==> config.mk <==
export PLATFORM = ihp-sg13g2
export DESIGN_NAME = barrett_arbiter
export DESIGN_NICKNAME = d
export VERILOG_FILES = /design/src/rtl/barrett_arbiter_pkg.sv /design/src/rtl/barrett_arbiter_tag_fifo.sv /design/src/rtl/barrett_arbiter.sv
export SDC_FILE = /design/constraint.sdc
export NUM_CORES = 1
export LEC_CHECK = 0
export BUFFER_PORTS_ARGS = -buffer_cell sg13g2_buf_1
export CORE_ASPECT_RATIO = 1.2
export CORE_MARGIN = 22
export CORE_UTILIZATION = 50
export CTS_CLUSTER_DIAMETER = 50
export DETAILED_ROUTE_END_ITERATION = 12
export GPL_TIMING_DRIVEN = 0
export PLACE_DENSITY = 0.81
export REMOVE_ABC_BUFFERS = 1
export SETUP_SLACK_MARGIN = 0.15
export SLEW_MARGIN = 20
export SYNTH_ARGS = -nofsm -noshare
export SYNTH_HDL_FRONTEND = slang
export SYNTH_SLANG_ARGS = --single-unit
==> constraint.sdc <==
create_clock -name clk_i -period 4.1 [get_ports clk_i]
set_input_delay 0.41 -clock clk_i [delete_from_list [all_inputs] [get_ports clk_i]]
set_output_delay 0.41 -clock clk_i [all_outputs]
set_load 0.01 [all_outputs]
==> src/rtl/barrett_arbiter_pkg.sv <==
// Shared definitions for the Barrett reduction arbiter: operand width,
// FSM state encoding and the requester-ID width helper.
package barrett_arbiter_pkg;

    localparam int DATA_LENGTH = 32;

    typedef enum logic [1:0] {
        IDLE  = 2'd0,
        ISSUE = 2'd1,
        DRAIN = 2'd2
    } barrett_arb_state_e;

    // Width of a requester ID; never narrower than one bit.
    function automatic int id_width(input int n);
        return (n > 1) ? $clog2(n) : 1;
    endfunction

endpackage

==> src/rtl/barrett_arbiter_tag_fifo.sv <==
// Small synchronous FIFO holding the requester IDs of in-flight reductions.
// The head entry is visible combinationally so a result can be routed in the cycle it arrives.
module tag_fifo #(
    parameter int WIDTH = 2,
    parameter int DEPTH = 4
) (
    input  logic             clk,
    input  logic             srst,
    input  logic             push,
    input  logic [WIDTH-1:0] push_data,
    input  logic             pop,
    output logic [WIDTH-1:0] pop_data,
    output logic             full,
    output logic             empty
);
    localparam int PTR_W = (DEPTH > 1) ? $clog2(DEPTH) : 1;
    localparam int CNT_W = $clog2(DEPTH + 1);

    logic [WIDTH-1:0] mem [DEPTH];
    logic [PTR_W-1:0] wr_ptr_reg;
    logic [PTR_W-1:0] rd_ptr_reg;
    logic [CNT_W-1:0] count_reg;
    logic             push_en;
    logic             pop_en;

    function automatic logic [PTR_W-1:0] ptr_inc(input logic [PTR_W-1:0] p);
        return (p == PTR_W'(DEPTH - 1)) ? '0 : p + 1'b1;
    endfunction

    assign full     = (count_reg == CNT_W'(DEPTH));
    assign empty    = (count_reg == '0);
    assign push_en  = push && !full;
    assign pop_en   = pop && !empty;
    assign pop_data = mem[rd_ptr_reg];

    always_ff @(posedge clk) begin
        if (push_en) begin
            mem[wr_ptr_reg] <= push_data;
        end
    end

    always_ff @(posedge clk) begin
        if (srst) begin
            wr_ptr_reg <= '0;
            rd_ptr_reg <= '0;
            count_reg  <= '0;
        end else begin
            if (push_en) begin
                wr_ptr_reg <= ptr_inc(wr_ptr_reg);
            end
            if (pop_en) begin
                rd_ptr_reg <= ptr_inc(rd_ptr_reg);
            end
            case ({push_en, pop_en})
                2'b10:   count_reg <= count_reg + 1'b1;
                2'b01:   count_reg <= count_reg - 1'b1;
                default: count_reg <= count_reg;
            endcase
        end
    end

endmodule

==> src/rtl/barrett_arbiter.sv <==
// Round-robin arbiter sharing one pipelined Barrett reduction unit between NUM_REQ requesters.
// Define BARRETT_ARB_STATS_EN to add the stat_issued_o / stat_drain_o counters.
module barrett_arbiter
    import barrett_arbiter_pkg::*;
#(
    parameter int NUM_REQ  = 4,
    parameter int PIPE_LAT = 3
) (
    input  logic                           clk_i,
    input  logic                           rst_i,
    input  logic [NUM_REQ-1:0]             req_valid_i,
    output logic [NUM_REQ-1:0]             req_ready_o,
    input  logic [NUM_REQ*DATA_LENGTH-1:0] req_x_i,
    input  logic [NUM_REQ*DATA_LENGTH-1:0] req_m_i,
    input  logic [NUM_REQ*DATA_LENGTH-1:0] req_m_bl_i,
    input  logic [NUM_REQ*DATA_LENGTH-1:0] req_mu_i,
    output logic                           unit_start_o,
    output logic [DATA_LENGTH-1:0]         unit_x_o,
    output logic [DATA_LENGTH-1:0]         unit_m_o,
    output logic [DATA_LENGTH-1:0]         unit_m_bl_o,
    output logic [DATA_LENGTH-1:0]         unit_mu_o,
    input  logic [DATA_LENGTH-1:0]         unit_result_i,
    input  logic                           unit_valid_i,
    output logic [NUM_REQ-1:0]             resp_valid_o,
    output logic [DATA_LENGTH-1:0]         resp_data_o,
    output logic                           err_o
`ifdef BARRETT_ARB_STATS_EN
    ,
    output logic [31:0]                    stat_issued_o,
    output logic [31:0]                    stat_drain_o
`endif
);
    localparam int ID_W       = id_width(NUM_REQ);
    localparam int FIFO_DEPTH = PIPE_LAT + 1;

    logic [DATA_LENGTH-1:0] x_arr  [NUM_REQ];
    logic [DATA_LENGTH-1:0] m_arr  [NUM_REQ];
    logic [DATA_LENGTH-1:0] bl_arr [NUM_REQ];
    logic [DATA_LENGTH-1:0] mu_arr [NUM_REQ];

    barrett_arb_state_e state_reg;
    barrett_arb_state_e state_next;

    logic [ID_W-1:0]        rr_ptr_reg;
    logic [ID_W-1:0]        winner;
    logic [ID_W-1:0]        winner_inc;
    logic [ID_W-1:0]        tag_head;
    logic                   found;
    logic                   match;
    logic                   grant;
    logic                   mismatch_stall;
    logic                   fifo_full;
    logic                   fifo_empty;
    int                     idx;

    logic                   start_reg;
    logic [DATA_LENGTH-1:0] x_reg;
    logic [DATA_LENGTH-1:0] m_reg;
    logic [DATA_LENGTH-1:0] bl_reg;
    logic [DATA_LENGTH-1:0] mu_reg;
    logic [NUM_REQ-1:0]     resp_valid_reg;
    logic [DATA_LENGTH-1:0] resp_data_reg;
    logic                   err_reg;

    for (genvar gi = 0; gi < NUM_REQ; gi++) begin : g_req
        assign x_arr[gi]       = req_x_i[gi*DATA_LENGTH +: DATA_LENGTH];
        assign m_arr[gi]       = req_m_i[gi*DATA_LENGTH +: DATA_LENGTH];
        assign bl_arr[gi]      = req_m_bl_i[gi*DATA_LENGTH +: DATA_LENGTH];
        assign mu_arr[gi]      = req_mu_i[gi*DATA_LENGTH +: DATA_LENGTH];
        assign req_ready_o[gi] = grant && (winner == ID_W'(gi));
    end

    // First valid requester at or after rr_ptr.
    always_comb begin
        found  = 1'b0;
        winner = '0;
        idx    = 0;
        for (int i = 0; i < NUM_REQ; i++) begin
            idx = (int'(rr_ptr_reg) + i) % NUM_REQ;
            if (!found && req_valid_i[ID_W'(idx)]) begin
                found  = 1'b1;
                winner = ID_W'(idx);
            end
        end
    end

    assign winner_inc = (winner == ID_W'(NUM_REQ - 1)) ? '0 : winner + 1'b1;

    // The unit reads m/m_bl/mu live, so a new modulus may only go out with nothing in flight.
    assign match = (m_arr[winner] == m_reg) && (bl_arr[winner] == bl_reg)
                   && (mu_arr[winner] == mu_reg);
    assign grant          = !rst_i && found && !fifo_full && (fifo_empty || match);
    assign mismatch_stall = found && !fifo_empty && !match;

    always_comb begin
        state_next = state_reg;
        if (grant) begin
            state_next = ISSUE;
        end else if (mismatch_stall) begin
            state_next = DRAIN;
        end else if (fifo_empty) begin
            state_next = IDLE;
        end
    end

    tag_fifo #(
        .WIDTH (ID_W),
        .DEPTH (FIFO_DEPTH)
    ) u_tag_fifo (
        .clk       (clk_i),
        .srst      (rst_i),
        .push      (grant),
        .push_data (winner),
        .pop       (unit_valid_i),
        .pop_data  (tag_head),
        .full      (fifo_full),
        .empty     (fifo_empty)
    );

    always_ff @(posedge clk_i) begin
        if (rst_i) begin
            state_reg      <= IDLE;
            rr_ptr_reg     <= '0;
            start_reg      <= 1'b0;
            x_reg          <= '0;
            m_reg          <= '0;
            bl_reg         <= '0;
            mu_reg         <= '0;
            resp_valid_reg <= '0;
            resp_data_reg  <= '0;
            err_reg        <= 1'b0;
        end else begin
            state_reg <= state_next;
            start_reg <= grant;
            if (grant) begin
                rr_ptr_reg <= winner_inc;
                x_reg      <= x_arr[winner];
                if (fifo_empty) begin
                    m_reg  <= m_arr[winner];
                    bl_reg <= bl_arr[winner];
                    mu_reg <= mu_arr[winner];
                end
            end
            resp_valid_reg <= '0;
            if (unit_valid_i) begin
                if (fifo_empty) begin
                    err_reg <= 1'b1;
                end else begin
                    resp_valid_reg[tag_head] <= 1'b1;
                    resp_data_reg            <= unit_result_i;
                end
            end
        end
    end

    assign unit_start_o = start_reg;
    assign unit_x_o     = x_reg;
    assign unit_m_o     = m_reg;
    assign unit_m_bl_o  = bl_reg;
    assign unit_mu_o    = mu_reg;
    assign resp_valid_o = resp_valid_reg;
    assign resp_data_o  = resp_data_reg;
    assign err_o        = err_reg;

`ifdef BARRETT_ARB_STATS_EN
    logic [31:0] stat_issued_reg;
    logic [31:0] stat_drain_reg;

    always_ff @(posedge clk_i) begin
        if (rst_i) begin
            stat_issued_reg <= '0;
            stat_drain_reg  <= '0;
        end else begin
            if (grant && (stat_issued_reg != '1)) begin
                stat_issued_reg <= stat_issued_reg + 32'd1;
            end
            if ((state_reg == DRAIN) && (stat_drain_reg != '1)) begin
                stat_drain_reg <= stat_drain_reg + 32'd1;
            end
        end
    end

    assign stat_issued_o = stat_issued_reg;
    assign stat_drain_o  = stat_drain_reg;
`endif

endmodule
==> ihp-sg13g2_excerpts/config.mk <==
# From ihp-sg13g2/config.mk (excerpt)
# The design's config.mk overrides what is set with ?=.
export DONT_USE_CELLS += \
sg13g2_lgcp_1 \
sg13g2_sighold \
sg13g2_slgcp_1 \
sg13g2_dfrbp_2
export MIN_ROUTING_LAYER    ?= Metal2
export MAX_ROUTING_LAYER    ?= Metal5
==> ihp-sg13g2_excerpts/tech.lef <==
# From ihp-sg13g2/lef/sg13g2_tech.lef (excerpt)
LAYER Metal2
  TYPE ROUTING ;
  DIRECTION VERTICAL ;
  PITCH 0.48 ;
  WIDTH 0.20 ;
END Metal2
LAYER Metal3
  TYPE ROUTING ;
  DIRECTION HORIZONTAL ;
  PITCH 0.42 ;
  WIDTH 0.20 ;
END Metal3
LAYER Metal4
  TYPE ROUTING ;
  DIRECTION VERTICAL ;
  PITCH 0.48 ;
  WIDTH 0.20 ;
END Metal4
LAYER Metal5
  TYPE ROUTING ;
  DIRECTION HORIZONTAL ;
  PITCH 0.42 ;
  WIDTH 0.20 ;
END Metal5
# From ihp-sg13g2/lef/sg13g2_stdcell.lef (excerpt)
SITE CoreSite
  CLASS CORE ;
  SIZE 0.48 BY 3.78 ;
END CoreSite
==> ihp-sg13g2_excerpts/setRC.tcl <==
# From ihp-sg13g2/setRC.tcl (excerpt)
# kohm/um and pF/um, for estimates until the routed wires are extracted.
set_layer_rc -layer Metal2 -resistance 2.53519E-03 -capacitance 1.69121E-04
set_layer_rc -layer Metal3 -resistance 1.54329E-03 -capacitance 1.82832E-04
set_layer_rc -layer Metal4 -resistance 6.31424E-04 -capacitance 1.66454E-04
set_layer_rc -layer Metal5 -resistance 6.84051E-04 -capacitance 8.57431E-05
set_wire_rc -signal -resistance 2.07259E-03 -capacitance 1.73072E-04
set_wire_rc -clock -resistance 2.48603E-03 -capacitance 1.44812E-04
==> ihp-sg13g2_excerpts/cells.lib <==
/* Excerpt of the cell library that the flow read, with its values unchanged. Cells: for some kinds
   of gate, the type with the most instances after synthesis. It also covers part of the worst setup
   path after synthesis. Some of that path's arcs have their delay table, with only the index points
   near the path's slews and loads. Of an arc's conditions, only those that set its delay on the
   path are kept. Further tables are examples, with their first few index points only. Everything
   else is left out. */
/* ihp-sg13g2/lib/sg13g2_stdcell_typ_1p20V_25C.lib */
library (sg13g2_stdcell_typ_1p20V_25C) {
  delay_model : table_lookup;
  capacitive_load_unit (1,pf);
  leakage_power_unit : "1pW";
  time_unit : "1ns";
  voltage_unit : "1V";
  nom_temperature : 25;
  nom_voltage : 1.2;
  operating_conditions (sg13g2_stdcell_typ_1p20V_25C) {
    process : 1;
    temperature : 25;
    voltage : 1.2;
  }
  power_lut_template (POWER_7x7ds1) {
    variable_1 : input_transition_time;
    variable_2 : total_output_net_capacitance;
  }
  lu_table_template (TIMING_DELAY_7x7ds1) {
    variable_1 : input_net_transition;
    variable_2 : total_output_net_capacitance;
  }
  power_lut_template (passive_POWER_7x1ds1) {
    variable_1 : input_transition_time;
  }
  cell (sg13g2_a21oi_1) {
    area : 9.072;
    cell_leakage_power : 114.477;
    pin (Y) {
      direction : "output";
      function : "!((A1*A2)+B1)";
    }
    pin (A1) {
      direction : "input";
      capacitance : 0.00301392;
      rise_capacitance : 0.00298592;
      fall_capacitance : 0.00304192;
    }
    pin (A2) {
      direction : "input";
      capacitance : 0.00304949;
      rise_capacitance : 0.00309582;
      fall_capacitance : 0.00300316;
    }
    pin (B1) {
      direction : "input";
      capacitance : 0.00287829;
      rise_capacitance : 0.0029488;
      fall_capacitance : 0.00280779;
    }
  }
  cell (sg13g2_a22oi_1) {
    area : 10.8486;
    pin (Y) {
      direction : "output";
      function : "!((A1*A2)+(B1*B2))";
      timing () {
        related_pin : "A2";
        timing_sense : negative_unate;
        timing_type : combinational;
        when : "(A1 * B1)";
        cell_rise (TIMING_DELAY_7x7ds1) {
          index_1 ("0.0186, 0.0966, 0.174");
          index_2 ("0.001, 0.0234, 0.039");
          values ( \
            "0.0613914, 0.19217, 0.281642", \
            "0.0914372, 0.225951, 0.315976", \
            "0.110246, 0.254308, 0.345001" \
          );
        }
      }
    }
    pin (A1) {
      direction : "input";
      capacitance : 0.00310361;
      rise_capacitance : 0.00308057;
      fall_capacitance : 0.00312665;
    }
    pin (A2) {
      direction : "input";
      capacitance : 0.00309569;
      rise_capacitance : 0.00314706;
      fall_capacitance : 0.00304433;
    }
    pin (B1) {
      direction : "input";
      capacitance : 0.00303787;
      rise_capacitance : 0.00317505;
      fall_capacitance : 0.0029007;
    }
    pin (B2) {
      direction : "input";
      capacitance : 0.00301539;
      rise_capacitance : 0.00307879;
      fall_capacitance : 0.002952;
    }
  }
  cell (sg13g2_buf_4) {
    area : 14.5152;
    pin (X) {
      direction : "output";
      function : "A";
      timing () {
        related_pin : "A";
        timing_sense : positive_unate;
        timing_type : combinational;
        cell_fall (TIMING_DELAY_7x7ds1) {
          index_1 ("0.0186, 0.0966, 0.174");
          index_2 ("0.001, 0.0936");
          values ( \
            "0.0624446, 0.126646", \
            "0.0998451, 0.165055", \
            "0.124525, 0.191821" \
          );
        }
      }
    }
    pin (A) {
      direction : "input";
      capacitance : 0.00370215;
      rise_capacitance : 0.0038592;
      fall_capacitance : 0.00354511;
    }
  }
  cell (sg13g2_dfrbpq_1) {
    area : 48.9888;
    cell_leakage_power : 510.516;
    pin (Q) {
      direction : "output";
      function : "IQ";
    }
    pin (CLK) {
      direction : "input";
      capacitance : 0.00276968;
      rise_capacitance : 0.00296935;
      fall_capacitance : 0.00253673;
      internal_power () {
        rise_power (passive_POWER_7x1ds1) {
          index_1 ("0.0186, 0.0966");
          values ( \
            "0.0110468, 0.0106605" \
          );
        }
      }
    }
    pin (D) {
      direction : "input";
      capacitance : 0.00141962;
      rise_capacitance : 0.00140953;
      fall_capacitance : 0.00142972;
    }
    pin (RESET_B) {
      direction : "input";
      capacitance : 0.00508666;
      rise_capacitance : 0.00509659;
      fall_capacitance : 0.00507838;
    }
    ff (IQ,IQN) {
      clear : "RESET_B'";
      clocked_on : "CLK";
      next_state : "D";
    }
  }
  cell (sg13g2_nand2_1) {
    area : 7.2576;
    cell_leakage_power : 81.2456;
    pin (Y) {
      direction : "output";
      function : "!(A*B)";
      internal_power () {
        related_pin : "B";
        rise_power (POWER_7x7ds1) {
          index_1 ("0.0186, 0.0966");
          index_2 ("0.001, 0.0234");
          values ( \
            "0.00191815, 0.00206323", \
            "0.00176814, 0.00192937" \
          );
        }
      }
    }
    pin (A) {
      direction : "input";
      capacitance : 0.00288593;
      rise_capacitance : 0.00292764;
      fall_capacitance : 0.00284422;
    }
    pin (B) {
      direction : "input";
      capacitance : 0.00297812;
      rise_capacitance : 0.00309603;
      fall_capacitance : 0.0028602;
    }
  }
  cell (sg13g2_nand4_1) {
    area : 10.8864;
    pin (Y) {
      direction : "output";
      function : "!(A*B*C*D)";
      timing () {
        related_pin : "D";
        timing_sense : negative_unate;
        timing_type : combinational;
        cell_fall (TIMING_DELAY_7x7ds1) {
          index_1 ("0.0186, 0.0966");
          index_2 ("0.001, 0.0234");
          values ( \
            "0.0829563, 0.26089", \
            "0.108794, 0.289985" \
          );
        }
      }
    }
    pin (A) {
      direction : "input";
      capacitance : 0.00287103;
      rise_capacitance : 0.00290247;
      fall_capacitance : 0.00283958;
    }
    pin (B) {
      direction : "input";
      capacitance : 0.00301034;
      rise_capacitance : 0.00310698;
      fall_capacitance : 0.00291369;
    }
    pin (C) {
      direction : "input";
      capacitance : 0.00302907;
      rise_capacitance : 0.00313842;
      fall_capacitance : 0.00291972;
    }
    pin (D) {
      direction : "input";
      capacitance : 0.00299934;
      rise_capacitance : 0.00312127;
      fall_capacitance : 0.00287742;
    }
  }
  cell (sg13g2_nor4_2) {
    area : 21.7728;
    pin (Y) {
      direction : "output";
      function : "!(A+B+C+D)";
      timing () {
        related_pin : "B";
        timing_sense : negative_unate;
        timing_type : combinational;
        cell_rise (TIMING_DELAY_7x7ds1) {
          index_1 ("0.0186, 0.0966");
          index_2 ("0.001, 0.0468");
          values ( \
            "0.106402, 0.381209", \
            "0.131772, 0.407908" \
          );
        }
      }
    }
    pin (A) {
      direction : "input";
      capacitance : 0.00575888;
      rise_capacitance : 0.00569235;
      fall_capacitance : 0.0058254;
    }
    pin (B) {
      direction : "input";
      capacitance : 0.00571716;
      rise_capacitance : 0.00569981;
      fall_capacitance : 0.0057345;
    }
    pin (C) {
      direction : "input";
      capacitance : 0.00567206;
      rise_capacitance : 0.00570015;
      fall_capacitance : 0.00564397;
    }
    pin (D) {
      direction : "input";
      capacitance : 0.00553397;
      rise_capacitance : 0.00571868;
      fall_capacitance : 0.00534926;
    }
  }
  cell (sg13g2_o21ai_1) {
    area : 9.072;
    cell_leakage_power : 126.64;
    pin (Y) {
      direction : "output";
      function : "!((A1+A2)*B1)";
    }
    pin (A1) {
      direction : "input";
      capacitance : 0.00337155;
      rise_capacitance : 0.00346418;
      fall_capacitance : 0.00327892;
    }
    pin (A2) {
      direction : "input";
      capacitance : 0.0033406;
      rise_capacitance : 0.00352754;
      fall_capacitance : 0.00315366;
    }
    pin (B1) {
      direction : "input";
      capacitance : 0.00320963;
      rise_capacitance : 0.00329962;
      fall_capacitance : 0.00311964;
    }
  }
}
* After elaboration in Yosys (flattened, before gate mapping) *
Memories as Yosys holds them, arrays and structs flattened. A register that Yosys moved wholly into a read port is not among the register bits.
Index checks and enable logic that the tools add are counted.

operators by class
  $add $sub $neg = 8
  order comparisons = 7
  equal/unequal tests = 11
  muxes and demuxes = 42
  bitwise operators = 3
  reductions and logical operators = 29

operators by type and width
  kind                 number
  $bmux 32 s2          4
  $mux 32              8
  $eq 32x32->1         3
  $mux 2               9
  $lt 2x4->1 const B   4
  $logic_and 1x1->1    15
  $mux 1               15
  $eq 2x2->1 const B   5
  $add 2x1->2 const B  4
  $bmux 1 s2           4
  $logic_not 1->1      6
  $pmux 3 s2           1
  $reduce_and 2->1     3
  $add 2x2->2 const B  2
  $eq 2x1->1 const B   2
  $add 3x1->3 const B  1
  $eq 3x3->1 const B   1
  $ge 3x3->1 const B   1
  $logic_not 3->1      1
  $lt 2x3->1 const B   1
  $not 2->3            1
  $reduce_or 3->1      1
  $sub 3x1->3 const B  1
  $demux 1 s2          1
  5 further kinds      6

storage, ports and cells
  register bits after elaboration = 175
  bits in writable memories = 8
  output and inout bits = 170
  logic and storage cells = 113
  memories kept = 1

memories
  name            depth  bits a word  rd ports  clocked after Yosys merged registers in  write ports  line                            source
  u_tag_fifo.mem  4      2            1         1                                        1            barrett_arbiter_tag_fifo.sv:19  logic [WIDTH-1:0] mem [DEPTH];

* Depth between registers and ports, before layout *
  word-level depth = 25
  gate-level depth with buffers = 20
  mapped depth without buffers = 11

* Modules after synthesis *
Synthesis repeated with hierarchy kept, for this count alone.

second synthesis, totals
  cell total of the unflattened synthesis = 1,901
  area total of the unflattened synthesis = 28,694.1 sq um

by module, submodules not included
  module           instances  cells each  area each (sq um)  sequential area each (sq um)
  barrett_arbiter  1          1,827       27,170.0           8,230.1
  tag_fifo         1          74          1,524.1            832.8

* Worst setup path after synthesis *
No wires, ideal clock.

  path kind = in2out
  from = input port req_valid_i[3]
  to = output port req_ready_o[0]
  arrival time = 2.414 ns
  required time = 3.690 ns
  slack = 1.276 ns
  cell stages on the path = 18
  cells stage by stage = buf_8 -> nor2_1 -> buf_8 -> nor4_2 -> buf_4 -> nor2_2 -> buf_16 -> buf_16 -> mux4_1 -> a22oi_1 -> nand4_1 -> or4_1 -> nor4_2 -> and4_1 -> buf_8 -> buf_16 -> nor2_1 -> nor3_1

between the ends
  longest elaborated chain between the ends = 23
  elaborated cells between the ends (all ways) = 47

ends and longest elaborated chain
  what                                         line                   source
  start, declared                              barrett_arbiter.sv:11  input logic [NUM_REQ-1:0] req_valid_i,
  $bmux 1 s2                                   barrett_arbiter.sv:80  if (!found && req_valid_i[ID_W'(idx)]) begin
  $mux 1 (implied by the code) (2 in series)   barrett_arbiter.sv:80
  $mux 1                                       barrett_arbiter.sv:80
  $logic_not 1->1                              barrett_arbiter.sv:80
  $logic_and 1x1->1                            barrett_arbiter.sv:80
  $mux 1                                       barrett_arbiter.sv:80
  $logic_not 1->1                              barrett_arbiter.sv:80
  $logic_and 1x1->1                            barrett_arbiter.sv:80
  [... 5 more ...]                             -
  $bmux 32 s2                                  barrett_arbiter.sv:90  assign match = (m_arr[winner] == m_reg) && (bl_arr[winner] == bl_reg)
  $mux 32 (implied by the code) (2 in series)  barrett_arbiter.sv:90
  $eq 32x32->1                                 barrett_arbiter.sv:90
  $logic_and 1x1->1                            barrett_arbiter.sv:90
  $logic_and 1x1->1                            barrett_arbiter.sv:91  && (mu_arr[winner] == mu_reg);
  $logic_or 1x1->1                             barrett_arbiter.sv:92  assign grant = !rst_i && found && !fifo_full && (fifo_empty || match);
  $logic_and 1x1->1                            barrett_arbiter.sv:92
  $logic_and 1x1->1 (*)                        barrett_arbiter.sv:70  assign req_ready_o[gi] = grant && (winner == ID_W'(gi));
  end, declared                                barrett_arbiter.sv:12  output logic [NUM_REQ-1:0] req_ready_o,

Mark *: on every way between the ends. The rest lies on a longest branch, timed or not. The select of a mux whose other input is x is not followed.

* Worst setup path in the final report *
  from = input port req_valid_i[0]
  to = output port req_ready_o[1]

The elaborated chain is that of the path after synthesis.

* Use of the excerpt's cells after synthesis *
cells by type
  cell              number  total area (sq um)
  nand2_1           260     1,887.0
  o21ai_1           200     1,814.4
  dfrbpq_1          185     9,062.9
  a21oi_1           126     1,143.1
  nand4_1           49      533.4
  a22oi_1           39      423.1
  buf_4             38      551.6
  nor4_2            4       87.1
  other types (30)  941     12,651.8
  total             1,842   28,154.4

* Cell delays on the worst setup path before layout *
No wires, ideal clock.

launch
  path kind = in2out
  input arrival = 0.4100 ns

arcs
  cell     timing arc  transitions  input transition (ns)  fanout  output load (pF)  arc delay (ns)
  buf_8    A->X        fall->fall   0.0000                 7       0.0228            0.0618
  nor2_1   A->Y        fall->rise   0.0235                 1       0.0087            0.0887
  buf_8    A->X        rise->rise   0.0899                 9       0.0282            0.1012
  nor4_2   B->Y        rise->fall   0.0307                 1       0.0036            0.0366
  buf_4    A->X        fall->fall   0.0260                 5       0.0222            0.0807
  nor2_2   B->Y        fall->rise   0.0320                 1       0.0173            0.0860
  buf_16   A->X        rise->rise   0.0900                 9       0.1001            0.1104
  buf_16   A->X        rise->rise   0.0413                 10      0.1011            0.0868
  mux4_1   S0->X       rise->fall   0.0397                 2       0.0058            0.2229
  a22oi_1  A2->Y       fall->rise   0.0471                 1       0.0031            0.0849
  nand4_1  D->Y        rise->fall   0.0705                 1       0.0026            0.1128
  or4_1    A->X        fall->fall   0.0744                 1       0.0057            0.2234
  nor4_2   B->Y        fall->rise   0.0508                 2       0.0056            0.1448
  and4_1   B->X        rise->rise   0.1174                 1       0.0087            0.1922
  buf_8    A->X        rise->rise   0.0616                 7       0.0392            0.0918
  buf_16   A->X        rise->rise   0.0346                 10      0.0395            0.0713
  nor2_1   B->Y        rise->fall   0.0245                 5       0.0141            0.0549
  nor3_1   C->Y        fall->rise   0.0669                 1       0.0100            0.1523

end of the path
  arrival time = 2.4136 ns
  required time = 3.6900 ns
  slack = 1.2764 ns

==> impl_metrics.json <==
{
  "outcome": "finished with violations",
  "violations": "max-fanout violations",
  "ys_warn_count": 1,
  "synth_top_area_cell": "dfrbpq_1",
  "antenna_cells": 0,
  "htreeDepth": 5,
  "finalHoldViolCount": 0,
  "drive_above_1_share_pct": 7.30,
  "cp.required_ps": 3690,
  "cts_root_buf": "buf_8",
  "grt_pass1_wl_um": 157000,
  "crit_start": "req_valid_i[0]",
  "fp-row-count": 68,
  "netlist_area_mm2": 0.0282,
  "drv_fanout": 1,
  "wire_per_inst_um": 39.2,
  "final_antenna_net_count": 0,
  "synth_top_area_share_pct": 32.2,
  "total_power_mw": 7.47,
  "grt_max_degree": 17,
  "ioPinCount": 721,
  "clk_pin_slew_worst_paths_ps": 30,
  "cp_max_fo": 8,
  "synth_area_per_cell_um2": 15.3,
  "antenna_found_initial": 0,
  "dp_slack_ps": -1210,
  "ir_worst_vdd_mv": 17.3,
  "clkLatencyLatePin_ps": 380,
  "drc_errors": 0,
  "die_x_um": 261,
  "ys.flop_type": "dfrbpq_1",
  "setup_slack_ps": 135,
  "syn_inst": 1842,
  "finalSetupViolations": 0,
  "synth_cell_type_count": 38,
  "yosysSeqAreaShare_pct": 32.2,
  "drv_slew": 0,
  "reg2reg_from": "rr_ptr_reg[1]",
  "slew_headroom_pct": 79.7,
  "ys_top_cells_by_area": "dfrbpq_1, mux4_1, nand2_1",
  "leakage_nw": 1380,
  "cts-hold-fix-buffers": 0,
  "rsz0062_at_grt": "false",
  "cts_inserted_buffers": 49,
  "dp_hpwl_um": 95300,
  "area_growth_pct": 33.4,
  "core_mm2": 0.0556,
  "clock_path_buffers": 3,
  "vias": 19900,
  "hold_path.class": "in2reg",
  "tightestPinTransition_ps": 510,
  "cts_sinks": 185,
  "powerDensity_mw_per_mm2": 199,
  "end_kind": "output port",
  "maxCapViolCount": 0,
  "routabilityCongestion": 0.670,
  "ys_ff_latch": 185,
  "taps": 0,
  "grt.total_usage_pct": 17.9,
  "via_per_inst": 6.83,
  "grt-ovfl-total": 0,
  "nets": 3464,
  "fin_crit_sh_pct": 96.7,
  "yosysMostFrequentCell": "nand2_1",
  "drt-pass1-iter-count": 5,
  "arrival_ps": 3560,
  "cts_tree": "built",
  "wl_um": 114000,
  "clock_skew_ps": 8.90,
  "io_buffer_count": 720,
  "drt-initial-drc-count": 2010,
  "fmax_ghz": 0.252,
  "grt_pass1_vias": 18600,
  "fp.dieH_um": 304,
  "setup_tns_ps": 0,
  "period_needed_ps": 3970,
  "path_class": "in2out",
  "fp.dieArea_mm2": 0.0792,
  "synth_commonest_cells": "nand2_1, o21ai_1, dfrbpq_1",
  "min-delay-start": "unit_result_i[16]",
  "initial_core_util_pct": 50.6,
  "critPathLaunchType": "primary input"
}
==> cell type report <==
class                      count  area, µm²
inverter                      98        539
tie                          185       1340
multi-input combinational   1356      16200
fill                        2740      18100
clock buffer                  49       1500
timing repair buffer        1038       8910
sequential                   185       9060
clock inverter                 7       38.1
==> final timing paths <==
path              slack (ps)  cells past startpoint               to
setup / recovery         130                     20   req_ready_o[1]
hold / removal           200                      3  resp_data_o[16]
hold reg to reg          290                      2            err_o
setup reg to reg         200                     32     unit_start_o
==> cells in the final DEF, fill, tap and decap left out, drive strengths merged, types with 14 or more instances in the layout <==
master  Yosys  layout
and2       14      14
mux2       53      53
tiehi       1     185
nor3       46      46
a21oi     127     127
a21o       30      30
mux4       92      92
and4       14      14
and3       25      25
xnor2      32      32
nand3b     17      17
inv        98     105
o21ai     200     200
dfrbpq    185     185
nand2b     31      31
buf       202    1087
nor2       48      48
a221oi     35      35
nor4       48      48
nand2     261     261
a22oi      39      39
nand3     148     148
nand4      49      49
==> metal layers <==
| layer | routed length (µm) | global-route usage [%] |
|---|---|---|
| Metal3 | 49400 | 27.6 |
| Metal2 | 49900 | 42.1 |
| Metal5 | 560 | 0.0996 |
| Metal4 | 14400 | 3.77 |
==> cells by family after synthesis <==
kind of cell / share of synthesized area, %
muxes: 15.9
xor gates and xnor gates: 2.01
DFF: 32.2
AOI/OAI and AO/OA: 15.2
and+or+nand+nor: 23.9
buffers and inverters: 10.8
other: 0.0258
==> power breakdown <==
| part | internal [mW] | switching [mW] |
|---|---|---|
| Clock | 1.16 | 0.638 |
| Combinational | 1.20 | 1.41 |
| Sequential | 2.85 | 0.200 |
| Total | 5.22 | 2.24 |
==> metrics by stage <==
step | hold WS [ps] | instance area [µm²] | std cells | utilization (%)
after floorplan | 286 | 27000 | 1824 | -
after global routing | 165 | 37600 | 2918 | 67.5
final | 201 | 37600 | 2918 | 67.5
after detailed placement | 282 | 34100 | 2806 | 61.3
after CTS | 155 | 36500 | 2882 | 65.5
after global placement | 277 | 32200 | 2544 | 57.9
==> critical path, cell delays in order <==
cell and delay [ps]:
buf_1 130, nor2b_2 170, buf_2 150, or3_1 140, buf_8 110, buf_16 80, buf_1 140, buf_1 220
nand3_1 180, and2_1 140, a221oi_1 340, a22oi_1 130, nor4_1 210, and3_2 230, and4_2 270, buf_8 110
buf_8 70, nor2_2 70, nor3_2 130, buf_2 130
==> what timing repair did <==
item / CTS / global route
pin swaps: 27 / 42
endpoints found under the setup margin: 52 / 28
endpoints found under the hold margin: 0 / 0
resized for setup: 171 / 113
setup buffers: 20 / 36
Power figures use the tool's default switching activity.
